**src/rtl/encoder_pkg.sv**
```systemverilog
// Shared constants and helpers for the encoder family: selection mode
// encodings and the index-width calculation.
package encoder_pkg;

    localparam int ENC_FIXED = 0;
    localparam int ENC_RR    = 1;

    // Index width for n request lines, never narrower than one bit.
    function automatic int enc_width(input int n);
        return (n > 1) ? $clog2(n) : 1;
    endfunction

endpackage

```
**src/rtl/pending_event_encoder_prio_select.sv**
```systemverilog
// Combinational priority search: first set bit of vec at or after start,
// wrapping past N-1 back to 0.
module prio_select #(
    parameter int N = 8,
    parameter int W = 3
) (
    input  logic [N-1:0] vec,
    input  logic [W-1:0] start,
    output logic         found,
    output logic [W-1:0] idx
);

    localparam logic [W:0] NW = N[W:0];

    // Lower half keeps only bits at or above start; upper half is the full
    // vector, so the lowest set bit of the concatenation is the wrapped winner.
    logic [2*N-1:0] dbl;
    logic [W:0]     pos;

    always_comb begin
        dbl = '0;
        pos = '0;
        for (int j = 0; j < N; j++) begin
            dbl[j]     = vec[j] && (j >= int'(start));
            dbl[j + N] = vec[j];
        end
        for (int j = 2 * N - 1; j >= 0; j--) begin
            if (dbl[j]) pos = j[W:0];
        end
    end

    assign found = |vec;
    assign idx   = (pos >= NW) ? W'(pos - NW) : pos[W-1:0];

endmodule

```
**src/rtl/pending_event_encoder.sv**
```systemverilog
// Sticky event capture with encoded-index output over valid/ready; fixed
// priority (lowest index) or round-robin selection.
module pending_event_encoder
    import encoder_pkg::*;
#(
    parameter  int N  = 8,
    parameter  int RR = ENC_FIXED,
    localparam int W  = enc_width(N)
) (
    input  logic         clk,
    input  logic         rst_n,
    input  logic [N-1:0] req_in,
    input  logic         clr,
    output logic         out_valid,
    input  logic         out_ready,
    output logic [W-1:0] out_idx,
    output logic [N-1:0] pending,
    output logic         overflow
);

    localparam logic [W-1:0] LAST = W'(N - 1);

    logic [N-1:0] pend_p0;
    logic [W-1:0] ptr_p0;
    logic         vld_p1;
    logic [W-1:0] idx_p1;
    logic         ovf_p1;

    logic         load;
    logic         take;
    logic         found;
    logic [W-1:0] sel_idx;
    logic [W-1:0] start;
    logic [N-1:0] sel_clear;
    logic [W-1:0] ptr_next;

    assign start = (RR == ENC_RR) ? ptr_p0 : '0;

    prio_select #(
        .N (N),
        .W (W)
    ) u_sel (
        .vec   (pend_p0),
        .start (start),
        .found (found),
        .idx   (sel_idx)
    );

    assign load      = !vld_p1 || out_ready;
    assign take      = load && found;
    assign sel_clear = take ? (N'(1) << sel_idx) : '0;
    // Explicit wrap so non-power-of-two N never points past N-1.
    assign ptr_next  = (sel_idx == LAST) ? '0 : sel_idx + W'(1);

    // Stage p0: pending capture and round-robin pointer
    always_ff @(posedge clk or negedge rst_n) begin
        if (!rst_n) begin
            pend_p0 <= '0;
            ptr_p0  <= '0;
        end else if (clr) begin
            pend_p0 <= '0;
            ptr_p0  <= '0;
        end else begin
            pend_p0 <= (pend_p0 & ~sel_clear) | req_in;
            if (take && (RR == ENC_RR)) ptr_p0 <= ptr_next;
        end
    end

    // Stage p1: presented index, its valid, and the merge pulse
    always_ff @(posedge clk or negedge rst_n) begin
        if (!rst_n) begin
            vld_p1 <= 1'b0;
            idx_p1 <= '0;
            ovf_p1 <= 1'b0;
        end else if (clr) begin
            vld_p1 <= 1'b0;
            ovf_p1 <= 1'b0;
        end else begin
            ovf_p1 <= |(req_in & pend_p0 & ~sel_clear);
            if (load) vld_p1 <= found;
            if (take) idx_p1 <= sel_idx;
        end
    end

    assign out_valid = vld_p1;
    assign out_idx   = idx_p1;
    assign pending   = pend_p0;
    assign overflow  = ovf_p1;

endmodule
```
**config.mk**
```make
export PLATFORM = ihp-sg13g2
export DESIGN_NAME = pending_event_encoder
export DESIGN_NICKNAME = d
export VERILOG_FILES = /design/src/rtl/encoder_pkg.sv /design/src/rtl/pending_event_encoder_prio_select.sv /design/src/rtl/pending_event_encoder.sv
export SDC_FILE = /design/constraint.sdc
export NUM_CORES = 1
export LEC_CHECK = 0
export ABC_AREA = 1
export BUFFER_PORTS_ARGS = -buffer_cell sg13g2_buf_2
export CAP_MARGIN = 20
export CELL_PAD_IN_SITES_DETAIL_PLACEMENT = 1
export CELL_PAD_IN_SITES_GLOBAL_PLACEMENT = 1
export CORE_UTILIZATION = 40
export CTS_CLUSTER_SIZE = 7
export DETAILED_ROUTE_END_ITERATION = 16
export PLACE_DENSITY = 0.91
export SYNTH_ARGS = -nofsm -noshare
export SYNTH_HDL_FRONTEND = slang
export SYNTH_HIERARCHICAL = 1
export SYNTH_SLANG_ARGS = --single-unit
```
**constraint.sdc**
```tcl
create_clock -name clk -period 1.8 [get_ports clk]
set_clock_uncertainty 0.2 [all_clocks]
set_input_delay 0.27 -clock clk [delete_from_list [all_inputs] [get_ports clk]]
set_output_delay 0.27 -clock clk [all_outputs]
set_load 0.02 [all_outputs]
```
# == Yosys cells after proc, flatten, opt, wreduce, memory -nomap -nowiden ==
# Cells that the tools add are included.
# word_totals
elab_cells,34
out_inout_bits,13
input_bits,12
regBits,13
# op_classes
shift,1
n_mux,14
n_reduce_logical,7
n_addsub,1
magnitude_cmp,1
bitwise,6
# op_table
op,n
$mux W3,9
$and A8 B8 Y8,3
$mux W8,2
$reduce_or A8 Y1,2
$not A8 Y8,1
$or A8 B8 Y8,1
$shl A1 B3 Y8 const A,1
$ge A3 B4 Y1 const B,1
$mux W1,3
$sub A3 B1 Y3 const B,1
$reduce_and A2 Y1,1
$reduce_bool A2 Y1,1
$logic_and A1 B1 Y1,1
$logic_not A1 Y1,1
$logic_or A1 B1 Y1,1
$not A1 Y1,1

# == Depth between registers and ports, before layout ==
# Gate-level depths: netlist (run 1).
# depth
word_depth,16
ltp_mapped,21
mapped_depth_nobuf,21

# == Modules after synthesis ==
# Netlist (run 1), hierarchy kept.
# by_module_without_submodules
mod,seq_area_each_um2,area_each_um2,cells_each,instances
pending_event_encoder,636.9,1199.3,79,1
prio_select,0.0,477.2,47,1

# == Worst setup path after synthesis (run 1) ==
# No wires, ideal clock.
# synth_path
path_kind,reg2reg
start,reg pend_p0[3] (netlist: pending[3])
end,reg ovf_p1 (netlist: overflow)
synth_period_minus_slack_ns,1.644
t_arrival_ns,1.318
stages_incl_launch_ff,12
n_path_buf,0
setup_slack_ns,0.156
setup_time_ns,0.126
t_required_ns,1.474
cell_sequence,dfrbpq_1 > nor4_2 > nor2b_1 > nor3_1 > nor3_1 > inv_1 > nor3_1 > nand2_1 > nand3_1 > nand2_1 > nor2_2 > a21oi_2
# synth_via
elab_chain_len,12
elab_cells_between_ends,16
classes_between,add/sub (1); order compare (1); shift (1); mux (7); bitwise (3); reduce/logical (3)
# synth_rtl
item,line,text
from (decl),pending_event_encoder.sv:23,logic [N-1:0] pend_p0;
from (signal assigned),pending_event_encoder.sv:64,pend_p0 <= (pend_p0 & ~sel_clear) | req_in;
$mux W3 (*) (4 in series),pending_event_encoder_prio_select.sv:28,if (dbl[j]) pos = j[W:0];
$ge A3 B4 Y1 / $sub A3 B1 Y3 (equally long branches),pending_event_encoder_prio_select.sv:33,assign idx = (pos >= NW) ? W'(pos - NW) : pos[W-1:0];
$mux W3 (*),pending_event_encoder_prio_select.sv:33,
net sel_idx[2],pending_event_encoder.sv:32,logic [W-1:0] sel_idx;
$shl A1 B3 Y8 (*),pending_event_encoder.sv:51,assign sel_clear = take ? (N'(1) << sel_idx) : '0;
$mux W8 (*),pending_event_encoder.sv:51,
$not A8 Y8 (*),pending_event_encoder.sv:79,ovf_p1 <= |(req_in & pend_p0 & ~sel_clear);
$and A8 B8 Y8 (*),pending_event_encoder.sv:79,
$reduce_or A8 Y1 (*),pending_event_encoder.sv:79,
$mux W1 (*),pending_event_encoder.sv:75,end else if (clr) begin
to (signal assigned),pending_event_encoder.sv:79,
to (decl),pending_event_encoder.sv:27,logic ovf_p1;
# Mark *: on every way through the listed nets, which the timed path passes. The rest lies on a longest branch.
# A chain may end at the register's enable or synchronous reset.

# == Worst setup path after layout (run 1) ==
# layout_path
start,reg pend_p0[5] (netlist: pending[5])
end,reg ovf_p1 (netlist: overflow)
# layout_via
elab_chain_len,14
elab_cells_between_ends,18
classes_between,add/sub (1); order compare (1); shift (1); mux (9); bitwise (3); reduce/logical (3)
# layout_rtl
item,line
$mux W3 (*) (6 in series),pending_event_encoder_prio_select.sv:28
$ge A3 B4 Y1 / $sub A3 B1 Y3 (equally long branches),pending_event_encoder_prio_select.sv:33
$mux W3 (*),pending_event_encoder_prio_select.sv:33
net sel_idx[1],pending_event_encoder.sv:32
$shl A1 B3 Y8 (*),pending_event_encoder.sv:51
$mux W8 (*),pending_event_encoder.sv:51
$not A8 Y8 (*),pending_event_encoder.sv:79
$and A8 B8 Y8 (*),pending_event_encoder.sv:79
$reduce_or A8 Y1 (*),pending_event_encoder.sv:79
$mux W1 (*),pending_event_encoder.sv:75
# Marks and branches as above.

==> impl_results.md, run 1 <==
* Area Growth Syn to Fin at 27.06%
* Fin util at 54.76%
* Post-synth top area share at 37.99%
* DRC at 0
* Final Hold Vio Count at 0
* CP startpoint: pending[5]
* Initial antenna violation count at 0
* Largest net degree at the start of global routing at 9
* Reg2reg start: pending[5]
* Final Worst Setup Slack at 74.39 ps
* Max-fanout violation count at 0
* Layout cell share with drive strength beyond 1 at 37.08%
* Dominant cells by area after synthesis: dfrbpq_1 38%, nand2_1 9.1%, nand2_2 8.4%
* Crit path cell chain: nand2b_1, nand2b_1, nand3_1, nand3_1, a21o_1, a21oi_2, nand2_1, nor2_1, nand2_1, nand3_1, nand2_2, nor2_2, a21oi_2
* CTS tree: built
* Yosys reg bits at 13
* P per Cell Area at 355.7 nW/um^2
* Max Freq at 579.5 MHz
* Drt total wl at 4.134 mm
* LEAKAGE at 99.44 nW
* Ant. Diodes at 0
* Root Buffer: buf_2
* Die Span Y at 99.74 um
* Vias per cell at 5.455
* RSZ-0062 raised after global routing: yes
* GRT Util Overall at 5.843%
* Slew Limit Fails at 0
* TritonCTS buffer count at 3
* Outcome: finished, final reports clean
* Worst slew pin tran at 268.0 ps
* Grt ovf at 0
* Post-synthesis cell area at 1677 um^2
* Minimum clock period after layout at 1726 ps
* Worst hold path type: in -> reg
* Wire length per cell at 23.22 um
* 1st-pass router iterations at 4
* Startpoint types: register
* Area share of and/or/nand/nor cells after synthesis at 39.50%
* Die W at 99.74 um
* Setup violations, final at 0
* Clk buf depth at 2
* Worst Path Class, Setup: reg -> reg
* TAP cells at 0
* Total core area at 3890 um^2
* Most frequent cell on the critical path: nand3_1
* Worst skew pair latency at 180 ps
* Slowest CP cell: dfrbpq_2
* Commonest cells after routing, fill and taps aside: 27 x buf_2, 20 x nand2_1, 16 x buf_1
* Final hold slack at 43.56 ps
* Slew margin rel. at 89.31%
* Synth cell types at 23
* Io pins at 25
* Max_cap viols at 0
* H-tree depth at 1
* Synth area leader: dfrbpq_1
* Row count at 16
* Nets at 191
* CTS Hold Bufs at 0
* Crit-path max cell delay at 220 ps
* Sequential cell area fraction in the yosys report at 37.99%
* Synth Warn # at 4
* Initial core utilization at 43.10%
* Routed Antenna Nets at 0
* Fin cells at 178
* First DRT Iteration DRCs at 66
* Main combinational cell family by area after synthesis: simple AND/OR/NAND/NOR gates
* Place WS at -39.26 ps
* Cell count after placement at 163
* XOR/XNOR Fraction of Synth Area at 0%
* Compound-Gate Fraction of Synth Area at 11.47%
* CP Capture Type: register
* Gate Count Post-Synth at 126
* Vias in the first global route at 1008
* Critical path arrival at 1590 ps
* First-pass GRT wire length at 6.242 mm
* CTS clk-pin slew, worst paths at 90 ps
* Routed via count at 971
* PortBufs at 24
* Routability cong. at 0.4787
* Average instance area after synthesis at 13.31 um^2
* Hold Startpoint: req_in[2]
* Die Footprint at 9948 um^2
* Tcrit/Tclk final at 95.87%
* Clk sinks at 13
* Mux share of post-synthesis cell area at 1.082%
* Crit Path Max Fanout at 7
* Leading cell type in the layout, fill and taps excluded: buf_2
* Critical Path RT at 1660 ps
* Fillers at 306
* VDD IR max at 3.283 mV
* Post-DP HPWL at 3.248 mm
-- layout make-up --
cell class,count,area (um^2),area share [%]
multi-input cells,95,892.7,41.91
flip-flops and latches,13,645.9,30.32
repair buffers,40,333.9,15.67
inverters,16,152.4,7.155
tie cells,10,72.58,3.407
clock buffers,3,27.22,1.278
clock inverters,1,5.443,0.2555
-- final timing paths --
kind,to,slack (ps),cells past startpoint
setup / recovery,overflow,70,13
hold / removal,pending[2],40,3
setup reg to reg,overflow,70,13
hold reg to reg,out_idx[0],110,2
max in group asynchronous,overflow,970,2
min in group asynchronous,pending[5],110,1
-- power by group --
| group | switching, mW | internal, mW |
|---|---|---|
| logic | 0.129 | 0.0822 |
| registers | 0.0204 | 0.425 |
| clock network | 0.0648 | 0.0354 |
| total | 0.215 | 0.543 |
-- Yosys cell counts --
| master | n |
|---|---|
| nand2_1 | 21 |
| buf_1 | 1 |
| nor2_1 | 15 |
| nand3_1 | 11 |
| nand2b_1 | 3 |
| nor2b_1 | 1 |
| tielo | 1 |
| a21oi_2 | 3 |
| inv_1 | 6 |
| inv_2 | 3 |
| dfrbpq_1 | 13 |
| nor3_1 | 6 |
| nand2_2 | 13 |
| nor4_2 | 1 |
| nand2b_2 | 1 |
| mux2_1 | 1 |
| a21o_1 | 1 |
| nor4_1 | 1 |
| nor2_2 | 2 |
| inv_4 | 4 |
| inv_8 | 3 |
| a21oi_1 | 10 |
| o21ai_1 | 5 |
-- critical path, delay by kind of cell, from the launching register on --
kind             cells  cell delay, ps
AO/OA/AOI/OAI        3             350
flip-flops           1             220
AND/OR/NAND/NOR     10             850
-- logic make-up (layout without fill, tap and decap cells) --
| logic type | count (synthesis) | in the layout |
|---|---|---|
| DFF | 13 | 13 |
| AOI/OAI and AO/OA | 19 | 19 |
| other | 1 | 10 |
| buffers and inverters | 17 | 60 |
| muxes | 1 | 1 |
| and+or+nand+nor | 75 | 75 |
-- per-stage QoR --
stage | TNS [ps] | total power [mW] | cell area (um^2)
floorplan | 0 | 0.5721 | 1742
global placement | 0 | 0.6330 | 1989
detailed placement | -39.26 | 0.6441 | 1989
CTS | 0 | 0.7391 | 2027
global route | -115.6 | 0.7956 | 2130
finish | 0 | 0.7577 | 2130
-- metal layers --
layer   up-vias  track usage [%]  wire length (um)
Metal1      510                -                 -
Metal2      436            16.37              2367
Metal3       25            7.873              1548
Metal4        0           0.2504               217
Metal5        -                0                 0
-- what timing repair did --
action	in CTS	in global routing
setup buffers	0	11
setup endpoints to repair	1	2
gates resized for setup	1	8
endpoints found under the hold margin	0	0
-- registers in the layout, summed over array words and instances (netlist names) --
name	cells
pending	8
overflow	1
out_idx	3
out_valid	1
No activity file was read; power rests on OpenSTA's default activity.
==> inputs of run 2 (changes only) <==
--- a/config.mk
+++ b/config.mk
@@ -10,6 +10,7 @@
 export CAP_MARGIN = 20
 export CELL_PAD_IN_SITES_DETAIL_PLACEMENT = 1
 export CELL_PAD_IN_SITES_GLOBAL_PLACEMENT = 1
+export CORE_MARGIN = 18
 export CORE_UTILIZATION = 40
 export CTS_CLUSTER_SIZE = 7
 export DETAILED_ROUTE_END_ITERATION = 16
==> run 2 against run 1 <==
Against the previous run: cell area is 2.5% higher; sequential power hardly changed; clock power hardly changed; die area is 2.0% higher; critical path type unchanged; critical endpoint unchanged; largest cell class unchanged.
==> impl_results.md, run 2 (synthesized netlist as in run 1, its figures left out) <==
* Worst Path Class, Setup: reg -> reg
* Clk buf depth at 2 (unchanged)
* Max_cap viols at 0 (unchanged)
* Final Hold Vio Count at 0 (unchanged)
* Outcome: finished, final reports clean
* Post-route cell area at 2183 um^2 (+2.5%)
* Routed Antenna Nets at 0 (unchanged)
* GR Util Metal3 at 8.065% (+0.19 points)
* Largest net degree at the start of global routing at 9 (unchanged)
* VDD IR max at 4.350 mV (+33%)
* Routing usage on Metal4 at 0% (-0.25 points)
* GR peak layer: Metal2
* Reg2Reg Setup Slack at 100 ps (+20 ps)
* Vias per cell at 5.508 (+0.98%)
* Tcrit/Tclk final at 94.69% (-1.2 points)
* Slew Limit Fails at 0 (unchanged)
* Crit path cell chain: nand2b_1, nand2b_1, nand3_1, nand3_1, a21o_1, a21oi_2, nand2_2, nor2_1, nand2_1, nand3_1, nand2_2, nor2_2, a21oi_2
* Worst path top cell family by delay: simple AND/OR/NAND/NOR gates
* Layout cell share with drive strength beyond 1 at 40.78% (+3.7 points)
* Post-DP HPWL at 3.238 mm (-0.31%)
* TAP cells at 0 (unchanged)
* Die W at 100.7 um (+1.0%)
* Leading cell type in the layout, fill and taps excluded: buf_2
* Initial core utilization at 43.10% (unchanged)
* Metal4 WL at 59 um (-73%)
* Setup violations, final at 0 (unchanged)
* CP bufs+invs at 0 (unchanged)
* Initial antenna violation count at 0 (unchanged)
* Io pins at 25 (unchanged)
* Crit-path max cell delay at 220 ps (about the same)
* Worst slew pin tran at 250.8 ps (-17.20 ps)
* Critical Path RT at 1670 ps (about the same)
* DRC at 0 (unchanged)
* Worst skew pair latency at 180 ps (about the same)
* H-tree depth at 1 (unchanged)
* GR Util Metal2 at 15.83% (-0.54 points)
* Slowest CP cell: dfrbpq_2
* CTS tree: built
* Wl on Metal2 at 2.479 mm (+4.7%)
* Routed via count at 986 (+1.5%)
* Vias in the first global route at 995 (-1.3%)
* Minimum clock period after layout at 1704 ps (-21.16 ps)
* TritonCTS buffer count at 3 (unchanged)
* Total power at 769.2 uW (+1.5%)
* Critical path arrival at 1570 ps (-20 ps)
* Drt total wl at 4.193 mm (+1.4%)
* GRT Util Overall at 5.729% (-0.11 points)
* LEAKAGE at 95.91 nW (-3.6%)
* Crit Path Max Fanout at 7 (unchanged)
* Row count at 16 (unchanged)
* Startpoint types: register
* Fin util at 56.11% (+1.4 points)
* Max Freq at 586.7 MHz (+1.2%)
* Die Footprint at 10150 um^2 (+2.0%)
* Clk sinks at 13 (unchanged)
* First DRT Iteration DRCs at 43 (-35%)
* Nets at 192 (+0.52%)
* Worst hold path type: in -> reg
* CP Capture Type: register
* CTS clk-pin slew, worst paths at 80 ps (about the same)
* Largest register FFs at 8 (unchanged)
* First-pass GRT wire length at 6.228 mm (-0.22%)
* Placed cell area at 1989 um^2 (unchanged)
* Commonest cells after routing, fill and taps aside: 27 x buf_2, 17 x nand2_2, 17 x nand2_1
* 1st-pass router iterations at 4 (unchanged)
* Routed wire length on Metal3 at 1.654 mm (+6.8%)
* Routability cong. at 0.4784 (about the same)
* P per Cell Area at 352.4 nW/um^2 (-0.94%)
* Max-fanout violation count at 0 (unchanged)
* Final Worst Setup Slack at 95.55 ps (+21.16 ps)
* Die Span Y at 100.7 um (+1.0%)
* Grt ovf at 0 (unchanged)
* PortBufs at 24 (unchanged)
* Wire length per cell at 23.42 um (+0.86%)
* Total core area at 3890 um^2 (unchanged)
* Area Growth Syn to Fin at 30.19%
* Most frequent cell on the critical path: nand3_1
* Root Buffer: buf_2
* Final hold slack at 48.25 ps (+4.689 ps)
* Slew margin rel. at 90.00% (+0.69 points)
* Ant. Diodes at 0 (unchanged)
* Place WS at -23.69 ps (+15.56 ps)
[run 2: cell types whose count changed in the layout (fill, tap and decap cells not counted)]
cell,change
nand2_1,-3
nand2_2,+3
inv_1,-1
buf_8,+1
a21oi_2,+1
nor4_2,+1
nor4_1,-1
inv_2,+1
a21oi_1,-1
[run 2: final cells by class]
| class | count | area, um^2 |
|---|---|---|
| fill | 300 | 1707 |
| clock inverter | 1 | 5.443 |
| timing repair buffer | 41 | 357.4 |
| tie | 10 | 72.58 |
| multi-input combinational | 95 | 919.9 |
| inverter | 16 | 154.2 |
| clock buffer | 3 | 27.22 |
| sequential | 13 | 645.9 |
[run 2: report_power, final]
group,internal (mW),switching (mW),total [mW]
sequential,0.426,0.0206,0.446
clock,0.0354,0.0653,0.101
combinational,0.0878,0.134,0.222
total,0.549,0.220,0.769
[run 2: worst paths after layout]
path,from,endpoint,depth (start not counted)
worst max-delay path,pending[5],overflow,13
min in group asynchronous,rst_n,pending[5],1
worst min register to register,out_idx[0],out_idx[0],2
worst min-delay path,req_in[3],pending[3],3
max in group asynchronous,rst_n,overflow,2
worst max register to register,pending[5],overflow,13
[run 2: layer usage]
metal	vias to the layer above	part of all wire [%]
Metal2	461	59
Metal5	-	0
Metal1	513	-
Metal4	0	1.4
Metal3	12	39
[run 2: tightest hold or removal path, delay by kind of cell]
kind | cells | cell delay [ps]
compound gates | 1 | 40
buf+inv | 1 | 60
simple gates | 1 | 30
[run 2: timing repair]
action	CTS	global route
pin swaps	0	2
setup buffers	0	12
resized for setup	1	14
hold buffers	0	0
endpoints found under the setup margin	1	1
[run 2: metrics by stage]
step | instances | setup TNS, ps
after detailed placement | 163 | -23.69
after CTS | 167 | 0
final | 179 | 0
after global placement | 163 | 0
after floorplan | 135 | 0
after global routing | 179 | -47.73
==> inputs of run 3 (changes only) <==
--- a/config.mk
+++ b/config.mk
@@ -5,7 +5,8 @@
 export SDC_FILE = /design/constraint.sdc
 export NUM_CORES = 1
 export LEC_CHECK = 0
-export ABC_AREA = 1
+export ABC_AREA = 0
+export ABC_CLOCK_PERIOD_IN_PS = 1800
 export BUFFER_PORTS_ARGS = -buffer_cell sg13g2_buf_2
 export CAP_MARGIN = 20
 export CELL_PAD_IN_SITES_DETAIL_PLACEMENT = 1
@@ -14,7 +15,7 @@
 export CORE_UTILIZATION = 40
 export CTS_CLUSTER_SIZE = 7
 export DETAILED_ROUTE_END_ITERATION = 16
-export PLACE_DENSITY = 0.91
+export PLACE_DENSITY = 0.92
 export SYNTH_ARGS = -nofsm -noshare
 export SYNTH_HDL_FRONTEND = slang
 export SYNTH_HIERARCHICAL = 1
==> run 3 against run 2 <==
Against the previous run: combinational power down 7%; synthesized area fell by 5.0%; sequential share of layout area up 1.5 points; register-to-register slack lost 30 ps; hold slack got worse by 14 ps; count of clock-buffer cells in the layout is the same; utilization down 1.5 points; critical endpoint unchanged; largest cell class unchanged; largest power group unchanged.
==> impl_results.md, run 3 <==
* Setup TNS at 0 ps (unchanged)
* Clk network pwr share at 14.4% (+1.3 points)
* Compound-Gate Fraction of Synth Area at 26.42% (+15 points)
* Total core area at 3774 um^2 (-3.0%)
* CTS tree: built
* Final Worst Setup Slack at 67.18 ps (-28.37 ps)
* 1st-pass router iterations at 5 (+1)
* Post-synth top area share at 39.98% (+2.0 points)
* Count leader, synth: o21ai_1
* Max_cap viols at 0 (unchanged)
* Cell count after placement at 161 (-1.2%)
* Reg2reg end: overflow
* Worst Setup EP: overflow
* Routed Antenna Nets at 0 (unchanged)
* Ant. Diodes at 0 (unchanged)
* Vias in the first global route at 966 (-2.9%)
* CP startpoint: pending[4]
* Sequential cell area fraction in the yosys report at 39.98% (+2.0 points)
* Register area at 640.5 um^2 (-0.84%)
* PortBufs at 24 (unchanged)
* Slowest CP cell: dfrbpq_2
* P per Cell Area at 370.7 nW/um^2 (+5.2%)
* P_int at 543.7 uW (-0.91%)
* Startpoint types: register
* H-tree depth at 1 (unchanged)
* Post-DP HPWL at 3.242 mm (+0.11%)
* Die W at 99.11 um (-1.6%)
* Most used DFF post-synth: dfrbpq_1
* XOR/XNOR Fraction of Synth Area at 0% (unchanged)
* Grt ovf at 0 (unchanged)
* Post-synthesis cell area at 1593 um^2 (-5.0%)
* Mux share of post-synthesis cell area at 2.278% (+1.2 points)
* Die Span Y at 99.11 um (-1.6%)
* Crit Path Max Fanout at 6 (-1)
* Critical Path RT at 1690 ps (+20 ps)
* Reg2reg start: pending[4]
* Slew margin rel. at 90.58% (+0.59 points)
* Largest net degree at the start of global routing at 9 (unchanged)
* Drt total wl at 4.370 mm (+4.2%)
* CTS clk-pin slew, worst paths at 90 ps (about the same)
* Critical path arrival at 1620 ps (+50 ps)
* Die Footprint at 9822 um^2 (-3.2%)
* Clk sinks at 13 (unchanged)
* TAP cells at 0 (unchanged)
* Net switching power at 220.1 uW (about the same)
* Fin cells at 172 (-3.9%)
* Post-route cell area at 2061 um^2 (-5.6%)
* Reg2Reg Setup Slack at 70 ps (-30 ps)
* Dominant cells by area after synthesis: dfrbpq_1 40%, o21ai_1 11%, a21oi_1 8.5%
* DRC at 0 (unchanged)
* Max-fanout violation count at 0 (unchanged)
* Setup violations, final at 0 (unchanged)
* Place WS at 46.27 ps (+69.96 ps)
* Worst Path Class, Setup: reg -> reg
* Seq pwr share at 58.4% (+0.4 points)
* Average instance area after synthesis at 13.73 um^2 (+3.2%)
* Synth Warn # at 4 (unchanged)
* Synth cell types at 25 (+8.7%)
* Yosys reg bits at 13 (unchanged)
* Clk buf depth at 2 (unchanged)
* Combinational fraction of design power at 27.1% (-1.8 points)
* Top cells by count, synth: 20 x o21ai_1, 15 x a21oi_1, 13 x dfrbpq_1
* Tcrit/Tclk final at 96.27% (+1.6 points)
* Minimum clock period after layout at 1733 ps (+28.37 ps)
* Root Buffer: buf_2
* Crit path cell chain: buf_1, nor3_1, nand2b_1, nand3_1, and2_1, nor2b_2, nand2_1, o21ai_1, and4_1, a21oi_2
* LEAKAGE at 95.21 nW (-0.73%)
* Crit-path max cell delay at 250 ps (+30 ps)
* Placed cell area at 1961 um^2 (-1.4%)
* Gate Count Post-Synth at 116 (-7.9%)
* Switch share at 28.82% (+0.17 points)
* Io pins at 25 (unchanged)
* First-pass GRT wire length at 6.336 mm (+1.7%)
* Fillers at 295 (-1.7%)
* Row count at 16 (unchanged)
* Nets at 185 (-3.6%)
* CTS Hold Bufs at 0 (unchanged)
* Leading cell type in the layout, fill and taps excluded: buf_2
* Main combinational cell family by area after synthesis: compound AO/OA/AOI/OAI gates
* Routability cong. at 0.4773 (-0.23%)
* Initial antenna violation count at 0 (unchanged)
* Vias per cell at 5.971 (+8.4%)
* Slew Limit Fails at 0 (unchanged)
* Final Hold Vio Count at 0 (unchanged)
* Max Freq at 577.1 MHz (-1.6%)
* Area Growth Syn to Fin at 29.39%
* Commonest cells after routing, fill and taps aside: 28 x buf_2, 20 x o21ai_1, 18 x tielo
* TritonCTS buffer count at 3 (unchanged)
* Layout cell share with drive strength beyond 1 at 24.42% (-16 points)
* Worst skew pair latency at 190 ps (about the same)
* Area of the multi-input gates at 861.8 um^2 (-6.3%)
* Worst hold path type: in -> reg
* Routed via count at 1027 (+4.2%)
* Wl on Metal2 at 2.423 mm (-2.3%)
* Wire length per cell at 25.41 um (+8.5%)
* Total power at 764.0 uW (-0.67%)
* GRT Util Overall at 6.071% (+0.34 points)
* First DRT Iteration DRCs at 113 (+160%)
* Worst hold stages at 3 (unchanged)
* Area share of and/or/nand/nor cells after synthesis at 25.17% (-14 points)
* VDD IR max at 2.401 mV (-45%)
* Synth area leader: dfrbpq_1
* Initial core utilization at 42.21% (-0.89 points)
* Metal4 WL at 189 um (+220%)
* Worst slew pin tran at 236.1 ps (-14.70 ps)
* R2R depth at 10 (-3)
* CP Capture Type: register
* Largest register FFs at 8 (unchanged)
* Outcome: finished, final reports clean
* Routed wire length on Metal3 at 1.757 mm (+6.2%)
## run 3: cells by family after synthesis
family                 Yosys count
muxes                            2
buffers and inverters           15
AOI/OAI and AO/OA               43
other                            1
and+or+nand+nor                 42
DFF                             13
## run 3: power groups by stage
stage / Clock, mW / Combinational, mW / Sequential (mW)
3_5_place_dp: 0 / 0.186 / 0.453
6_report: 0.110 / 0.207 / 0.446
5_1_grt: 0.125 / 0.228 / 0.449
3_3_place_gp: 0 / 0.180 / 0.452
2_1_floorplan: 0 / 0.0986 / 0.468
4_1_cts: 0.107 / 0.187 / 0.445
## run 3: metal layers
metal   track usage, %  share of wire [%]  up-vias
Metal5               0                  0        -
Metal1               -                  -      506
Metal4               0                4.3        0
Metal3           8.662                 40       36
Metal2           16.65                 55      485
## run 3: cell type report
| cell class | count | area share, % |
|---|---|---|
| Sequential cell | 13 | 31.07 |
| Multi-Input combinational cell | 87 | 41.81 |
| Timing Repair Buffer | 36 | 15.23 |
| Inverter | 14 | 3.961 |
| Clock inverter | 1 | 0.2641 |
| Clock buffer | 3 | 1.320 |
| Tie cell | 18 | 6.338 |
## run 3: worst min path at each step
| stage | start | endpoint | slack (ps) |
|---|---|---|---|
| 6_report | req_in[2] | pending[2] | 30 |
| 5_1_grt | clr | pending[0] | 20 |
| 4_1_cts | req_in[1] | pending[1] | 40 |
| 3_5_place_dp | out_idx[0] | out_idx[0] | 90 |
| 3_3_place_gp | out_idx[0] | out_idx[0] | 80 |
| 2_1_floorplan | out_idx[0] | out_idx[0] | 120 |
## run 3: stage by stage
stage	hold WS (ps)	util, %
2_1_floorplan	122.7	-
3_3_place_gp	83.94	51.97
3_5_place_dp	86.70	51.97
4_1_cts	36.14	52.84
5_1_grt	24.42	54.62
6_report	34.61	54.62
## run 3: worst max-delay path, delay by kind of cell (launching register included)
| family | cells | cell delay, ps |
|---|---|---|
| buf+inv | 1 | 110 |
| simple gates | 7 | 880 |
| compound gates | 2 | 190 |
| flops | 1 | 250 |
## run 3: what timing repair did
action,CTS,global route
endpoints found under the setup margin,0,1
gates resized for setup,0,4
setup buffers,0,7
